**src/rtl/sdram_pkg.sv**
```systemverilog
// Shared definitions for the SDRAM auto-refresh slice: command encodings,
// address-bus constants and the refresh sequencer state type.
package sdram_pkg;

    // SDRAM commands as {CS_n, RAS_n, CAS_n, WE_n}
    localparam logic [3:0]  CMD_NOP          = 4'b0111;
    localparam logic [3:0]  CMD_PRECHARGE    = 4'b0010;
    localparam logic [3:0]  CMD_AUTO_REFRESH = 4'b0001;

    // Address / bank values driven by the refresh block
    localparam logic [11:0] ADDR_IDLE    = 12'hFFF;
    localparam logic [11:0] ADDR_PRE_ALL = 12'h400;   // A10=1 selects all banks
    localparam logic [11:0] ADDR_ZERO    = 12'h000;
    localparam logic [1:0]  BA_IDLE      = 2'b11;
    localparam logic [1:0]  BA_ZERO      = 2'b00;

    // Refresh sequencer states
    typedef enum logic [2:0] {
        AR_IDLE     = 3'd0,
        AR_PRE      = 3'd1,
        AR_WAIT_RP  = 3'd2,
        AR_AREF     = 3'd3,
        AR_WAIT_RFC = 3'd4,
        AR_DONE     = 3'd5
    } ar_state_e;

endpackage

```
**src/rtl/sdram_ref_timer.sv**
```systemverilog
// Refresh interval timer with a sticky pending-request flag.
// Optional build macro SDRAM_AR_URGENT_EN adds a sticky "interval missed" flag.
module sdram_ref_timer
    import sdram_pkg::*;
#(
    parameter int unsigned REF_INTERVAL = 750
) (
    input  logic clk_i,
    input  logic rst_ni,
    input  logic init_done_i,
    input  logic accept_i,
    output logic req_o
`ifdef SDRAM_AR_URGENT_EN
    ,
    output logic urgent_o
`endif
);

    localparam int unsigned TW = (REF_INTERVAL > 1) ? $clog2(REF_INTERVAL) : 1;
    localparam logic [TW-1:0] TC = TW'(REF_INTERVAL - 1);

    logic [TW-1:0] timer_q, timer_d;
    logic          expire_s;
    logic          req_q, req_d;

    // Next timer value and expiry strobe; the timer free-runs while init_done is high
    always_comb begin
        timer_d  = timer_q;
        expire_s = 1'b0;
        if (!init_done_i) begin
            timer_d = '0;
        end else if (timer_q == TC) begin
            timer_d  = '0;
            expire_s = 1'b1;
        end else begin
            timer_d = timer_q + TW'(1);
        end
    end

    // Pending request: expiry sets (and wins over accept), accept clears
    always_comb begin
        req_d = req_q;
        if (!init_done_i) begin
            req_d = 1'b0;
        end else if (expire_s) begin
            req_d = 1'b1;
        end else if (accept_i) begin
            req_d = 1'b0;
        end else begin
            req_d = req_q;
        end
    end

    // Timer and request registers
    always_ff @(posedge clk_i or negedge rst_ni) begin
        if (!rst_ni) begin
            timer_q <= '0;
            req_q   <= 1'b0;
        end else begin
            timer_q <= timer_d;
            req_q   <= req_d;
        end
    end

    assign req_o = req_q;

`ifdef SDRAM_AR_URGENT_EN
    logic urgent_q, urgent_d;

    // Urgent flag: an expiry found a request still pending; set wins over accept
    always_comb begin
        urgent_d = urgent_q;
        if (expire_s && req_q) begin
            urgent_d = 1'b1;
        end else if (accept_i) begin
            urgent_d = 1'b0;
        end else begin
            urgent_d = urgent_q;
        end
    end

    // Urgent flag register
    always_ff @(posedge clk_i or negedge rst_ni) begin
        if (!rst_ni) begin
            urgent_q <= 1'b0;
        end else begin
            urgent_q <= urgent_d;
        end
    end

    assign urgent_o = urgent_q;
`endif

endmodule

```
**src/rtl/sdram_auto_refresh.sv**
```systemverilog
// SDRAM auto-refresh block: periodic request generation plus the
// PRECHARGE ALL / AUTO REFRESH command sequence on the ar_* bus.
// Optional build macro SDRAM_AR_URGENT_EN adds the ar_urgent output.
module sdram_auto_refresh
    import sdram_pkg::*;
#(
    parameter int unsigned REF_INTERVAL = 750,
    parameter int unsigned T_RP         = 2,
    parameter int unsigned T_RFC        = 7,
    parameter int unsigned AR_COUNT     = 2
) (
    input  logic        sys_clk,
    input  logic        sys_rst_n,
    input  logic        init_done,
    input  logic        ar_en,
    output logic        ar_req,
    output logic        ar_end,
    output logic [11:0] ar_addro,
    output logic [1:0]  ar_bao,
    output logic [3:0]  ar_cmdo
`ifdef SDRAM_AR_URGENT_EN
    ,
    output logic        ar_urgent
`endif
);

    localparam int unsigned WMAX = (T_RP > T_RFC) ? T_RP : T_RFC;
    localparam int unsigned WW   = $clog2(WMAX + 1);
    localparam int unsigned RW   = $clog2(AR_COUNT + 1);
    // Last wait-counter value in each wait state (waits last T-1 cycles)
    localparam logic [WW-1:0] RP_LAST  = (T_RP  >= 2) ? WW'(T_RP  - 2) : '0;
    localparam logic [WW-1:0] RFC_LAST = (T_RFC >= 2) ? WW'(T_RFC - 2) : '0;
    localparam logic [RW-1:0] REF_MAX  = RW'(AR_COUNT);

    ar_state_e     state_q, state_d;
    logic [WW-1:0] wait_q, wait_d;
    logic [RW-1:0] ref_q, ref_d;
    logic          accept_s;
    logic [3:0]    cmd_q, cmd_d;
    logic [11:0]   addr_q, addr_d;
    logic [1:0]    ba_q, ba_d;
    logic          end_q, end_d;

    sdram_ref_timer #(
        .REF_INTERVAL (REF_INTERVAL)
    ) u_timer (
        .clk_i       (sys_clk),
        .rst_ni      (sys_rst_n),
        .init_done_i (init_done),
        .accept_i    (accept_s),
        .req_o       (ar_req)
`ifdef SDRAM_AR_URGENT_EN
        ,
        .urgent_o    (ar_urgent)
`endif
    );

    // Sequencer next state; ar_en only matters in IDLE
    always_comb begin
        state_d  = state_q;
        wait_d   = wait_q;
        ref_d    = ref_q;
        accept_s = 1'b0;
        case (state_q)
            AR_IDLE: begin
                if (ar_en) begin
                    accept_s = 1'b1;
                    ref_d    = '0;
                    state_d  = AR_PRE;
                end else begin
                    state_d  = AR_IDLE;
                end
            end
            AR_PRE: begin
                wait_d = '0;
                if (T_RP <= 1) begin
                    state_d = AR_AREF;
                end else begin
                    state_d = AR_WAIT_RP;
                end
            end
            AR_WAIT_RP: begin
                if (wait_q == RP_LAST) begin
                    state_d = AR_AREF;
                end else begin
                    wait_d = wait_q + WW'(1);
                end
            end
            AR_AREF: begin
                ref_d   = ref_q + RW'(1);
                wait_d  = '0;
                state_d = AR_WAIT_RFC;
            end
            AR_WAIT_RFC: begin
                if (wait_q == RFC_LAST) begin
                    if (ref_q < REF_MAX) begin
                        state_d = AR_AREF;
                    end else begin
                        state_d = AR_DONE;
                    end
                end else begin
                    wait_d = wait_q + WW'(1);
                end
            end
            AR_DONE: begin
                state_d = AR_IDLE;
            end
            default: begin
                state_d = AR_IDLE;
            end
        endcase
    end

    // Bus values for the state being entered, so outputs are registered with it
    always_comb begin
        cmd_d  = CMD_NOP;
        addr_d = ADDR_IDLE;
        ba_d   = BA_IDLE;
        end_d  = 1'b0;
        case (state_d)
            AR_PRE: begin
                cmd_d  = CMD_PRECHARGE;
                addr_d = ADDR_PRE_ALL;
                ba_d   = BA_ZERO;
            end
            AR_AREF: begin
                cmd_d  = CMD_AUTO_REFRESH;
                addr_d = ADDR_ZERO;
                ba_d   = BA_ZERO;
            end
            AR_DONE: begin
                end_d = 1'b1;
            end
            default: begin
                cmd_d = CMD_NOP;
            end
        endcase
    end

    // Sequencer state, counters and registered command bus
    always_ff @(posedge sys_clk or negedge sys_rst_n) begin
        if (!sys_rst_n) begin
            state_q <= AR_IDLE;
            wait_q  <= '0;
            ref_q   <= '0;
            cmd_q   <= CMD_NOP;
            addr_q  <= ADDR_IDLE;
            ba_q    <= BA_IDLE;
            end_q   <= 1'b0;
        end else begin
            state_q <= state_d;
            wait_q  <= wait_d;
            ref_q   <= ref_d;
            cmd_q   <= cmd_d;
            addr_q  <= addr_d;
            ba_q    <= ba_d;
            end_q   <= end_d;
        end
    end

    assign ar_cmdo  = cmd_q;
    assign ar_addro = addr_q;
    assign ar_bao   = ba_q;
    assign ar_end   = end_q;

endmodule
```
**config.mk**
```make
export PLATFORM = ihp-sg13g2
export DESIGN_NAME = sdram_auto_refresh
export DESIGN_NICKNAME = d
export VERILOG_FILES = /design/src/rtl/sdram_pkg.sv /design/src/rtl/sdram_ref_timer.sv /design/src/rtl/sdram_auto_refresh.sv
export SDC_FILE = /design/constraint.sdc
export NUM_CORES = 1
export LEC_CHECK = 0
export BUFFER_PORTS_ARGS = -buffer_cell sg13g2_buf_2
export CORE_UTILIZATION = 55
export DETAILED_ROUTE_END_ITERATION = 8
export GPL_ROUTABILITY_DRIVEN = 0
export MAX_ROUTING_LAYER = Metal4
export PLACE_DENSITY = 0.8
export SYNTH_ARGS = -nofsm -noshare
export SYNTH_HDL_FRONTEND = slang
export SYNTH_SLANG_ARGS = --single-unit
```
**constraint.sdc**
```tcl
create_clock -name sys_clk -period 1.2 [get_ports sys_clk]
set_input_delay 0.12 -clock sys_clk [delete_from_list [all_inputs] [get_ports sys_clk]]
set_output_delay 0.12 -clock sys_clk [all_outputs]
set_load 0.01 [all_outputs]
```
# --- Word-level counts from Yosys, hierarchy flattened ---
# Index checks and enable logic that the tools add are counted.
classes:
  add_sub_neg: 3
  order_cmp: 1
  n_eq_ne: 13
  n_mux: 23
  n_reduce_logical: 8
op_table:
  columns: ["op", "count"]
  rows:
  - ["$pmux W12 S2", 1]
  - ["$mux W10", 2]
  - ["$mux W3", 5]
  - ["$pmux W3 S5", 1]
  - ["$add A10 B1 Y10 const B", 1]
  - ["$eq A10 B10 Y1 const B", 1]
  - ["$eq A3 B2 Y1 const B", 3]
  - ["$eq A3 B3 Y1 const B", 3]
  - ["$mux W1", 9]
  - ["$pmux W3 S3", 1]
  - ["$eq A3 B1 Y1 const B", 2]
  - ["$logic_not A3 Y1", 2]
  - ["$ne A2 B2 Y1 const B", 3]
  - ["$pmux W3 S2", 1]
  - ["$mux W2", 2]
  - ["$pmux W2 S2", 1]
  - ["$reduce_or A2 Y1", 2]
  - ["$add A3 B1 Y3 const B", 1]
  - ["$ne A3 B1 Y1 const B", 1]
  - ["$reduce_and A3 Y1", 1]
  - ["$reduce_bool A3 Y1", 1]
  - ["$add A2 B1 Y2 const B", 1]
  - ["$lt A2 B2 Y1 const B", 1]
  - ["$reduce_and A2 Y1", 1]
  - ["$reduce_bool A2 Y1", 1]
totals:
  reg_bits: 38
  output_inout_bits: 20
  elab_cells: 57

# --- Depth between registers and ports, before layout ---
# Gate-level depths: netlist (run 1).
logic_depth:
  ltp_word: 7
  depth_mapped: 5
  depth_no_buf: 4

# --- By module ---
# From an unflattened synthesis (run 1), not the netlist that was laid out.
hier_totals:
  hier_cells: 154
  hier_area_um2: 2327.6
modules_own_cells:
  columns: ["module", "instances", "cells_each", "area_each_um2"]
  rows:
  - ["sdram_auto_refresh", 1, 94, 1280.7]
  - ["sdram_ref_timer", 1, 60, 1046.9]

# --- Worst setup path before layout (run 1) ---
# Ideal clock, no wire load.
synth_path:
  kind: "reg-to-reg"
  startpoint: "register u_timer.timer_q[0]"
  endpoint: "register u_timer.timer_q[9]"
  setup_time_ns: 0.123
  arrival_time_ns: 0.765
  setup_slack_ns: 0.311
  stages_incl_launch_ff: 6
  cell_sequence: "dfrbpq_1 and4_1 buf_1 nand4_1 xor2_1 nor2_1"
synth_between:
  elab_chain_len: 3
synth_rtl:
  columns: ["item", "line", "rtl"]
  rows:
  - ["from (decl)", "sdram_ref_timer.sv:22", "logic [TW-1:0] timer_q, timer_d;"]
  - ["from (signal assigned)", "sdram_ref_timer.sv:60", "timer_q <= timer_d;"]
  - ["$add A10 B1 Y10 or $eq A10 B10 Y1 (tied branches)", "sdram_ref_timer.sv:36, sdram_ref_timer.sv:32", null]
  - ["$mux W10 *", "sdram_ref_timer.sv:32", "end else if (timer_q == TC) begin"]
  - ["$mux W10 *", "sdram_ref_timer.sv:30", "if (!init_done_i) begin"]
  - ["via u_timer.timer_d[9]", "sdram_ref_timer.sv:22", null]
# The timed path passes the listed nets; every way through them passes the cells marked *.
# A chain may end at the register's enable or synchronous reset.

# --- Final worst setup path (run 1) ---
layout_path:
  startpoint: "register state_q[1]"
  endpoint: "register ba_q[0] (netlist: ar_bao[0])"
layout_between:
  elab_chain_len: 5
layout_rtl:
  columns: ["item", "line", "rtl"]
  rows:
  - ["from (decl)", "sdram_auto_refresh.sv:35", "ar_state_e state_q, state_d;"]
  - ["from (signal assigned)", "sdram_auto_refresh.sv:151", "state_q <= state_d;"]
  - ["$eq A3 B3 Y1 (tied with other cells)", "sdram_auto_refresh.sv:64", "case (state_q)"]
  - ["$pmux W3 S5 *", "sdram_auto_refresh.sv:64", null]
  - ["$eq A3 B2 Y1 or $eq A3 B1 Y1 (tied branches)", "sdram_auto_refresh.sv:120", "case (state_d)"]
  - ["$reduce_or A2 Y1 (no line) *", null, null]
  - ["$mux W2 *", "sdram_auto_refresh.sv:120", null]
  - ["to (signal assigned)", "sdram_auto_refresh.sv:148", "ba_q <= BA_IDLE;"]
  - ["to (signal assigned)", "sdram_auto_refresh.sv:156", "ba_q <= ba_d;"]
  - ["to (decl)", "sdram_auto_refresh.sv:41", "logic [1:0] ba_q, ba_d;"]
# Every way passes the cells marked *; elsewhere a longest branch is shown, timed or not.

==> impl_metrics.py, run 1 <==
metrics = {
    "yosys": {
        "avgSynthCellArea_um2": 15.5,
        "yosysMostFrequentCell": "dfrbpq_1",
        "ys_seq_elements": 23,
        "synth_nets": 153,
        "yosysTopAreaCellShare": 0.489,
        "yosysTopAreaCell": "dfrbpq_1",
        "synthFlopType": "dfrbpq_1",
        "netlist_area_um2": 2300,
        "synth_warnings": 1,
        "synth_cell_type_count": 29,
        "yosys-top-cells-area": "dfrbpq_1 (49%), buf_1 (5.4%), nor2_1 (4.4%)",
        "seq_area_frac_synth": 0.489,
        "synthCells": 149,
        "synthTopCellsByCount": "dfrbpq_1 (23), buf_1 (17), nor2_1 (14)",
    },
    "clock_network": {
        "cts_setup_buffers": 0,
        "htreeDepth": 2,
        "clkSlewWorstSetupHoldPaths_ns": 0.06,
        "clock_sinks": 23,
        "cts_inserted_buffers": 5,
        "root_buffer": "buf_2",
        "cts_buffer_depth": 2,
        "postCtsHoldBufs": 0,
        "cts_resized": 0,
        "clkLatencyLatePin_ns": 0.19,
        "cts_tree": "done",
    },
    "power": {
        "ir_drop_mv": 4.23,
        "p_leak_nw": 102,
        "power_density_nw_per_um2": 906,
    },
    "job": {
        "cap_violations": 0,
    },
    "final_layout": {
        "final_cells": 166,
        "syn_to_final_growth_pct": 6.07,
        "antennaDiodeCount": 0,
        "fin_nets": 171,
        "drive_gt1_frac": 0.175,
    },
    "drt": {
        "drtPass1Iterations": 4,
        "wire_per_inst_um": 21.4,
        "vias": 990,
        "drt_iter0_markers": 42,
        "via_per_inst": 5.96,
        "wl_um": 3550,
        "ant_nets": 0,
        "drc_errors": 0,
    },
    "die": {
        "pin_count": 24,
        "rows": 16,
        "die_area_um2": 9940,
        "die_w_um": 99.7,
        "start_util": 0.592,
        "die_h_um": 99.7,
        "tap_cells": 0,
        "coreArea_um2": 3890,
    },
    "worst_setup_path": {
        "r2r-start": "state_q[1]",
        "r2r-end": "ar_bao[0]",
        "worstPathArrival_ns": 1.13,
        "cp-start-kind": "flop",
        "crit_path_end_kind": "flop",
        "critical_path_class": "flop to flop",
        "critPathCapture": "ar_bao[0]",
        "critPathLaunch": "state_q[1]",
        "cp_data_required_time_ns": 1.28,
        "crit_fanout": 8,
        "r2r_cells": 4,
        "ff2ff_setup_slack_ns": 0.14,
    },
    "timing": {
        "rsz0062_at_grt": "no",
        "drv_fanout": 0,
        "worstMarginPinSlew_ns": 0.208,
        "post-route-period-util": 0.881,
        "relSlewSlack": 0.917,
        "hold_viol": 0,
        "finalSetupTns_ns": 0,
        "drv_slew": 0,
        "setup_viol": 0,
        "timing.fmax_ghz": 0.946,
        "fin_crit_ns": 1.06,
        "skew_ns": 0.00310,
        "fin_hold_ws_ns": 0.0921,
    },
    "placement": {
        "dp.cells": 160,
        "hpwl_um": 2870,
        "portBuffers": 22,
    },
    "global_routing": {
        "grt_pass1_vias": 1028,
        "grt_remaining_overflow": 0,
        "grt_pass1_wl_um": 5900,
        "globalRouteTotalUtil": 0.0749,
        "antenna_found_initial": 0,
        "grt_max_degree": 9,
    },
    "status": {
        "status": "finished clean",
    },
    "worst_hold_path": {
        "hold_depth": 2,
        "min_path_type": "input port to flop",
    },
}
==> final cells by class <==
cell class / instances / area [um2]
fill: 197 / 1450
multi-input combinational: 96 / 943
sequential: 23 / 1130
clock inverter: 1 / 5.44
timing repair buffer: 31 / 265
inverter: 9 / 49.0
tie: 1 / 7.26
clock buffer: 5 / 45.4
==> kinds of logic after synthesis <==
group | synth area share
compound gates | 0.0851
xor+xnor | 0.0567
buf+inv | 0.0977
simple gates | 0.268
other cells | 0.00315
flops | 0.489
==> routing by layer <==
metal,wire length [um],vias to the layer above,global-route usage
Metal5,0,-,-
Metal4,61,0,0
Metal3,1760,16,0.0889
Metal2,1740,444,0.131
Metal1,-,530,-
==> power by group <==
group,internal [W],switching [W]
clock network,0.0000857,0.000142
logic,0.000296,0.000378
registers,0.00122,0.0000936
==> critical path: stages (launching register included) <==
cell	delay [ns]
dfrbpq_1	0.28
nor2b_1	0.25
nand2_1	0.10
a221oi_1	0.21
or2_1	0.11
==> registers in the layout (all words and copies together), names as in the netlist <==
register and flops:
u_timer.timer_q 10, state_q 3, wait_q 3, ref_q 2, ar_addro 1, ar_bao 1, ar_cmdo 1, ar_end 1
u_timer.req_o 1
==> per-stage QoR <==
stage | total power [W] | utilization | area, um2 | setup WS [ns]
after floorplan | 0.00182 | - | 2300 | 0.311
after global placement | 0.00198 | 0.615 | 2390 | 0.208
after detailed placement | 0.00200 | 0.615 | 2390 | 0.175
after CTS | 0.00223 | 0.628 | 2440 | 0.150
after global routing | 0.00235 | 0.628 | 2440 | 0.0143
final | 0.00221 | 0.628 | 2440 | 0.143
==> placed cells by master, fill, tap and decap left out, drive strengths merged, types with 4 or more instances in the layout <==
| cell | synthesis | final |
|---|---|---|
| and2 | 6 | 6 |
| buf | 20 | 36 |
| dfrbpq | 23 | 23 |
| inv | 9 | 10 |
| nand2 | 13 | 13 |
| nand3 | 7 | 7 |
| nor2 | 15 | 15 |
| nor2b | 6 | 6 |
| o21ai | 10 | 10 |
| or2 | 4 | 4 |
| xnor2 | 4 | 4 |
| xor2 | 5 | 5 |
==> worst min path at each step <==
stage                     slack [ns]                 end           from
after global routing            0.08  u_timer.timer_q[8]      init_done
after detailed placement        0.29       u_timer.req_o  u_timer.req_o
after CTS                       0.08  u_timer.timer_q[8]      init_done
after floorplan                 0.21  u_timer.timer_q[8]      init_done
final                           0.09  u_timer.timer_q[8]      init_done
after global placement          0.29  u_timer.timer_q[8]      init_done
Power figures use the tool's default switching activity.
==> run 2, diff against run 1 <==
CORE_MARGIN = 25   (was default)
PLACE_DENSITY = 0.76   (was 0.8)
==> run 2 against run 1 <==
Power is 1.8% higher. Sequential power barely moved. Combinational power increased by 4.2%. Global-route usage down 1.4 points. Final cell count is 0.60% higher. Critical path depth unchanged. Sequential cell count did not move. Worst setup slack gained 0.011 ns. Largest power group unchanged.
==> impl_metrics.py, run 2 (synthesized netlist as in run 1, its figures left out) <==
metrics = {
    "final_layout": {
        "largest-register": "u_timer.timer_q",
        "drive_gt1_frac": 0.174,
        "syn_to_final_growth_pct": 6.38,
        "n_fill_cell": 202,
        "final_cell_mix": "buf_2 (27), dfrbpq_1 (23), nor2_1 (14)",
        "final_util": 0.634,
        "final_common_cell": "buf_2",
        "largest_registers": "u_timer.timer_q (10), state_q (3), wait_q (3)",
        "fin_nets": 172,
        "largest_reg_flops": 10,
        "antennaDiodeCount": 0,
    },
    "timing": {
        "setup_viol": 0,
        "drv_slew": 0,
        "drv_fanout": 0,
        "fin_crit_ns": 1.05,
        "post-route-period-util": 0.871,
        "timing.fmax_ghz": 0.956,
        "finalSetupTns_ns": 0,
        "relSlewSlack": 0.904,
        "skew_ns": 0.0117,
        "worstMarginPinSlew_ns": 0.240,
        "rsz0062_at_grt": "no",
        "worst_slack_ns": 0.154,
        "hold_viol": 0,
        "fin_hold_ws_ns": 0.0766,
    },
    "die": {
        "die_area_um2": 13200,
        "start_util": 0.596,
        "die_h_um": 115,
        "coreArea_um2": 3860,
        "rows": 16,
        "pin_count": 24,
        "tap_cells": 0,
        "die_w_um": 115,
    },
    "status": {
        "status": "finished clean",
    },
    "power": {
        "p_clk_frac": 0.110,
        "swShare": 0.289,
        "p_int_w": 0.00160,
        "ir_drop_mv": 4.33,
        "p_total_w": 0.00225,
        "switchingPower_w": 0.000651,
        "comb_power_share": 0.312,
        "p_leak_nw": 97.6,
        "seqPwrFrac": 0.579,
        "power_density_nw_per_um2": 920,
    },
    "clock_network": {
        "clock_sinks": 23,
        "htreeDepth": 2,
        "clkLatencyLatePin_ns": 0.21,
        "postCtsHoldBufs": 0,
        "cts_tree": "done",
        "root_buffer": "buf_2",
        "clkSlewWorstSetupHoldPaths_ns": 0.07,
        "cts_inserted_buffers": 5,
        "cts_resized": 0,
        "cts_setup_buffers": 0,
        "cts_buffer_depth": 2,
    },
    "worst_setup_path": {
        "cp_data_required_time_ns": 1.29,
        "worstPathArrival_ns": 1.13,
        "ff2ff_setup_slack_ns": 0.15,
        "crit_fanout": 8,
        "r2r_cells": 4,
        "crit_path_end_kind": "flop",
        "critical_path_class": "flop to flop",
        "cp-start-kind": "flop",
    },
    "drt": {
        "wl_metal3_um": 1980,
        "wl_um": 3910,
        "drt_iter0_markers": 114,
        "vias": 1011,
        "drt-metal2-wl_um": 1840,
        "drtPass1Iterations": 4,
        "routed.top_layer": "Metal4",
        "via_per_inst": 6.05,
        "wl_metal4_um": 97,
        "wire_per_inst_um": 23.4,
        "ant_nets": 0,
        "drc_errors": 0,
    },
    "worst_hold_path": {
        "hold_depth": 2,
        "min_path_type": "input port to flop",
    },
    "placement": {
        "hpwl_um": 3030,
        "portBuffers": 22,
        "pre_cts_slack_ns": 0.200,
    },
    "global_routing": {
        "grt_max_degree": 9,
        "grt_remaining_overflow": 0,
        "grt_pass1_vias": 1045,
        "grt_pass1_wl_um": 6180,
        "globalRouteTotalUtil": 0.0607,
        "antenna_found_initial": 0,
    },
    "job": {
        "cap_violations": 0,
    },
}
## run 2: cell count changes in the layout (fill, tap and decap cells not counted)
| cell | change |
|---|---|
| buf_1 | +1 |
## run 2: layout make-up
class | count | area, um2 | area share
inverter | 9 | 49.0 | 0.0200
tie | 1 | 7.26 | 0.00296
timing repair buffer | 32 | 272 | 0.111
multi-input combinational | 96 | 943 | 0.385
sequential | 23 | 1130 | 0.460
clock buffer | 5 | 45.4 | 0.0185
clock inverter | 1 | 5.44 | 0.00222
## run 2: worst paths after layout
| kind | start | to |
|---|---|---|
| worst max-delay path | state_q[1] | ar_bao[0] |
| worst min-delay path | init_done | u_timer.timer_q[8] |
| worst max register to register | state_q[1] | ar_bao[0] |
| worst min register to register | u_timer.req_o | u_timer.req_o |
| max in group asynchronous | sys_rst_n | ref_q[0] |
| min in group asynchronous | sys_rst_n | u_timer.timer_q[5] |
## run 2: through the flow
step                      std cells  instance area (um2)
after floorplan                 149                 2300
after global placement          161                 2400
after detailed placement        161                 2400
after CTS                       167                 2450
final                           167                 2450
after global routing            167                 2450
## run 2: critical path, stage by stage, from the launching register on
cell and delay (ns):
dfrbpq_1 0.28, nor2b_1 0.28, nand2_1 0.09, a221oi_1 0.17, or2_1 0.10
## run 2: power groups by stage
| stage | registers [W] | clock network (W) | logic (W) |
|---|---|---|---|
| after floorplan | 0.00130 | 0 | 0.000528 |
| after global placement | 0.00132 | 0 | 0.000686 |
| after detailed placement | 0.00132 | 0 | 0.000695 |
| after CTS | 0.00130 | 0.000253 | 0.000702 |
| after global routing | 0.00132 | 0.000280 | 0.000780 |
| final | 0.00130 | 0.000247 | 0.000702 |
## run 2: per-layer routing
metal   vias to the layer above  track usage
Metal5                        -            -
Metal4                        0      0.00185
Metal3                       21       0.0751
Metal2                      458        0.101
Metal1                      532            -
==> run 3, diff against run 2 <==
BUFFER_PORTS_ARGS = -buffer_cell sg13g2_buf_4   (was -buffer_cell sg13g2_buf_2)
SETUP_SLACK_MARGIN = 0.02   (was default)
==> run 3 against run 2 <==
Combinational power up 12%. Critical path type unchanged. Final area up 4.6%. Global-route usage down 0.35 points. Register-to-register slack better by 0.03 ns. Hold slack better by 0.0012 ns. Sequential share of layout area down 2.0 points. Wire length down 7.6%. Clock power down 7%. Sequential cell count unchanged.
==> impl_metrics.py, run 3 (synthesized netlist as in run 1, its figures left out) <==
metrics = {
    "worst_setup_path": {
        "cp_data_required_time_ns": 1.27,
        "cp-start-kind": "flop",
        "r2r-start": "state_q[1]",
        "crit_fanout": 7,
        "path_cells": "buf_1 -> nor2b_1 -> a22oi_1 -> a221oi_1 -> or2_1",
        "r2r-end": "ar_bao[0]",
        "cpPeakStageDelay_ns": 0.26,
        "critical_path_class": "flop to flop",
        "crit_path_top_delay_cell": "dfrbpq_1",
        "r2r_cells": 5,
        "ff2ff_setup_slack_ns": 0.18,
        "worstPathArrival_ns": 1.09,
        "crit_path_end_kind": "flop",
    },
    "die": {
        "start_util": 0.596,
        "pin_count": 24,
        "tap_cells": 0,
        "coreArea_um2": 3860,
        "die_area_um2": 13200,
        "die_h_um": 115,
        "rows": 16,
        "die_w_um": 115,
    },
    "final_layout": {
        "largest_registers": "u_timer.timer_q (10), state_q (3), wait_q (3)",
        "drive_gt1_frac": 0.175,
        "final_area_um2": 2560,
        "antennaDiodeCount": 0,
        "n_fill_cell": 192,
        "largest-register": "u_timer.timer_q",
        "final_common_cell": "dfrbpq_1",
        "fin_nets": 171,
        "final_cell_mix": "dfrbpq_1 (23), buf_4 (22), nor2_1 (14)",
        "syn_to_final_growth_pct": 11.3,
        "largest_reg_flops": 10,
        "register_area_um2": 1130,
        "multi_input_area_um2": 943,
    },
    "clock_network": {
        "clkSlewWorstSetupHoldPaths_ns": 0.06,
        "root_buffer": "buf_2",
        "cts_resized": 0,
        "cts_tree": "done",
        "postCtsHoldBufs": 0,
        "clkLatencyLatePin_ns": 0.19,
        "cts_buffer_depth": 2,
        "cts_inserted_buffers": 5,
        "clock_sinks": 23,
        "cts_setup_buffers": 0,
        "htreeDepth": 2,
    },
    "timing": {
        "finalSetupTns_ns": 0,
        "drv_slew": 0,
        "hold_viol": 0,
        "worstMarginPinSlew_ns": 0.211,
        "post-route-period-util": 0.849,
        "skew_ns": 0.00702,
        "timing.fmax_ghz": 0.981,
        "setup_viol": 0,
        "fin_crit_ns": 1.02,
        "relSlewSlack": 0.916,
        "rsz0062_at_grt": "no",
        "drv_fanout": 0,
    },
    "drt": {
        "drt_iter0_markers": 96,
        "drt-metal2-wl_um": 1570,
        "wl_metal4_um": 59,
        "ant_nets": 0,
        "via_per_inst": 5.84,
        "vias": 969,
        "wl_metal3_um": 1990,
        "drtPass1Iterations": 4,
        "drc_errors": 0,
        "wl_um": 3620,
        "wire_per_inst_um": 21.8,
    },
    "worst_hold_path": {
        "min_to": "u_timer.timer_q[8]",
        "hold_depth": 2,
        "min_path_type": "input port to flop",
        "min_from": "init_done",
    },
    "global_routing": {
        "antenna_found_initial": 0,
        "globalRouteTotalUtil": 0.0573,
        "grt_remaining_overflow": 0,
        "grt_max_degree": 9,
        "grt_pass1_wl_um": 5820,
        "grt_pass1_vias": 979,
    },
    "placement": {
        "hpwl_um": 2960,
        "placed_cell_area_um2": 2510,
        "portBuffers": 22,
    },
    "power": {
        "p_leak_nw": 94.0,
        "power_density_nw_per_um2": 903,
        "ir_drop_mv": 4.51,
    },
    "status": {
        "status": "finished clean",
    },
    "job": {
        "cap_violations": 0,
    },
}
[run 3: metal layers]
metal,up-vias,share of wire,global-route usage
Metal4,0,0.016,0
Metal2,425,0.43,0.0879
Metal1,531,-,-
Metal5,-,0,-
Metal3,13,0.55,0.0777
[run 3: critical path: cells and delay by family (launching register included)]
family / cells / cell delay (ns)
AOI/OAI and AO/OA: 2 / 0.26
and+or+nand+nor: 2 / 0.23
buffers and inverters: 1 / 0.16
DFF: 1 / 0.26
[run 3: worst max-delay path by stage]
| stage | slack (ns) | to | start |
|---|---|---|---|
| 6_report | 0.18 | ar_bao[0] | state_q[1] |
| 5_1_grt | 0.08 | ar_bao[0] | state_q[1] |
| 4_1_cts | 0.19 | ar_bao[0] | state_q[1] |
| 3_5_place_dp | 0.21 | ar_bao[0] | state_q[1] |
| 3_3_place_gp | 0.23 | ar_end | state_q[2] |
| 2_1_floorplan | 0.31 | u_timer.timer_q[9] | u_timer.timer_q[0] |
[run 3: metrics by stage]
| stage | hold WS, ns | std cells | total power, W | util | setup slack (ns) |
|---|---|---|---|---|---|
| 2_1_floorplan | 0.207 | 149 | 0.00182 | - | 0.311 |
| 3_3_place_gp | 0.280 | 160 | 0.00209 | 0.650 | 0.228 |
| 3_5_place_dp | 0.278 | 160 | 0.00210 | 0.650 | 0.210 |
| 4_1_cts | 0.0692 | 166 | 0.00232 | 0.664 | 0.190 |
| 5_1_grt | 0.0578 | 166 | 0.00244 | 0.664 | 0.0787 |
| 6_report | 0.0779 | 166 | 0.00231 | 0.664 | 0.181 |
[run 3: final cells by class]
class | instances | share of cell area
Timing Repair Buffer | 31 | 0.150
Sequential cell | 23 | 0.440
Multi-Input combinational cell | 96 | 0.368
Tie cell | 1 | 0.00283
Inverter | 9 | 0.0191
Clock buffer | 5 | 0.0177
Clock inverter | 1 | 0.00212
[run 3: power breakdown]
part / switching, W / internal [W]
clock: 0.000144 / 0.0000857
sequential: 0.0000787 / 0.00122
combinational: 0.000406 / 0.000380
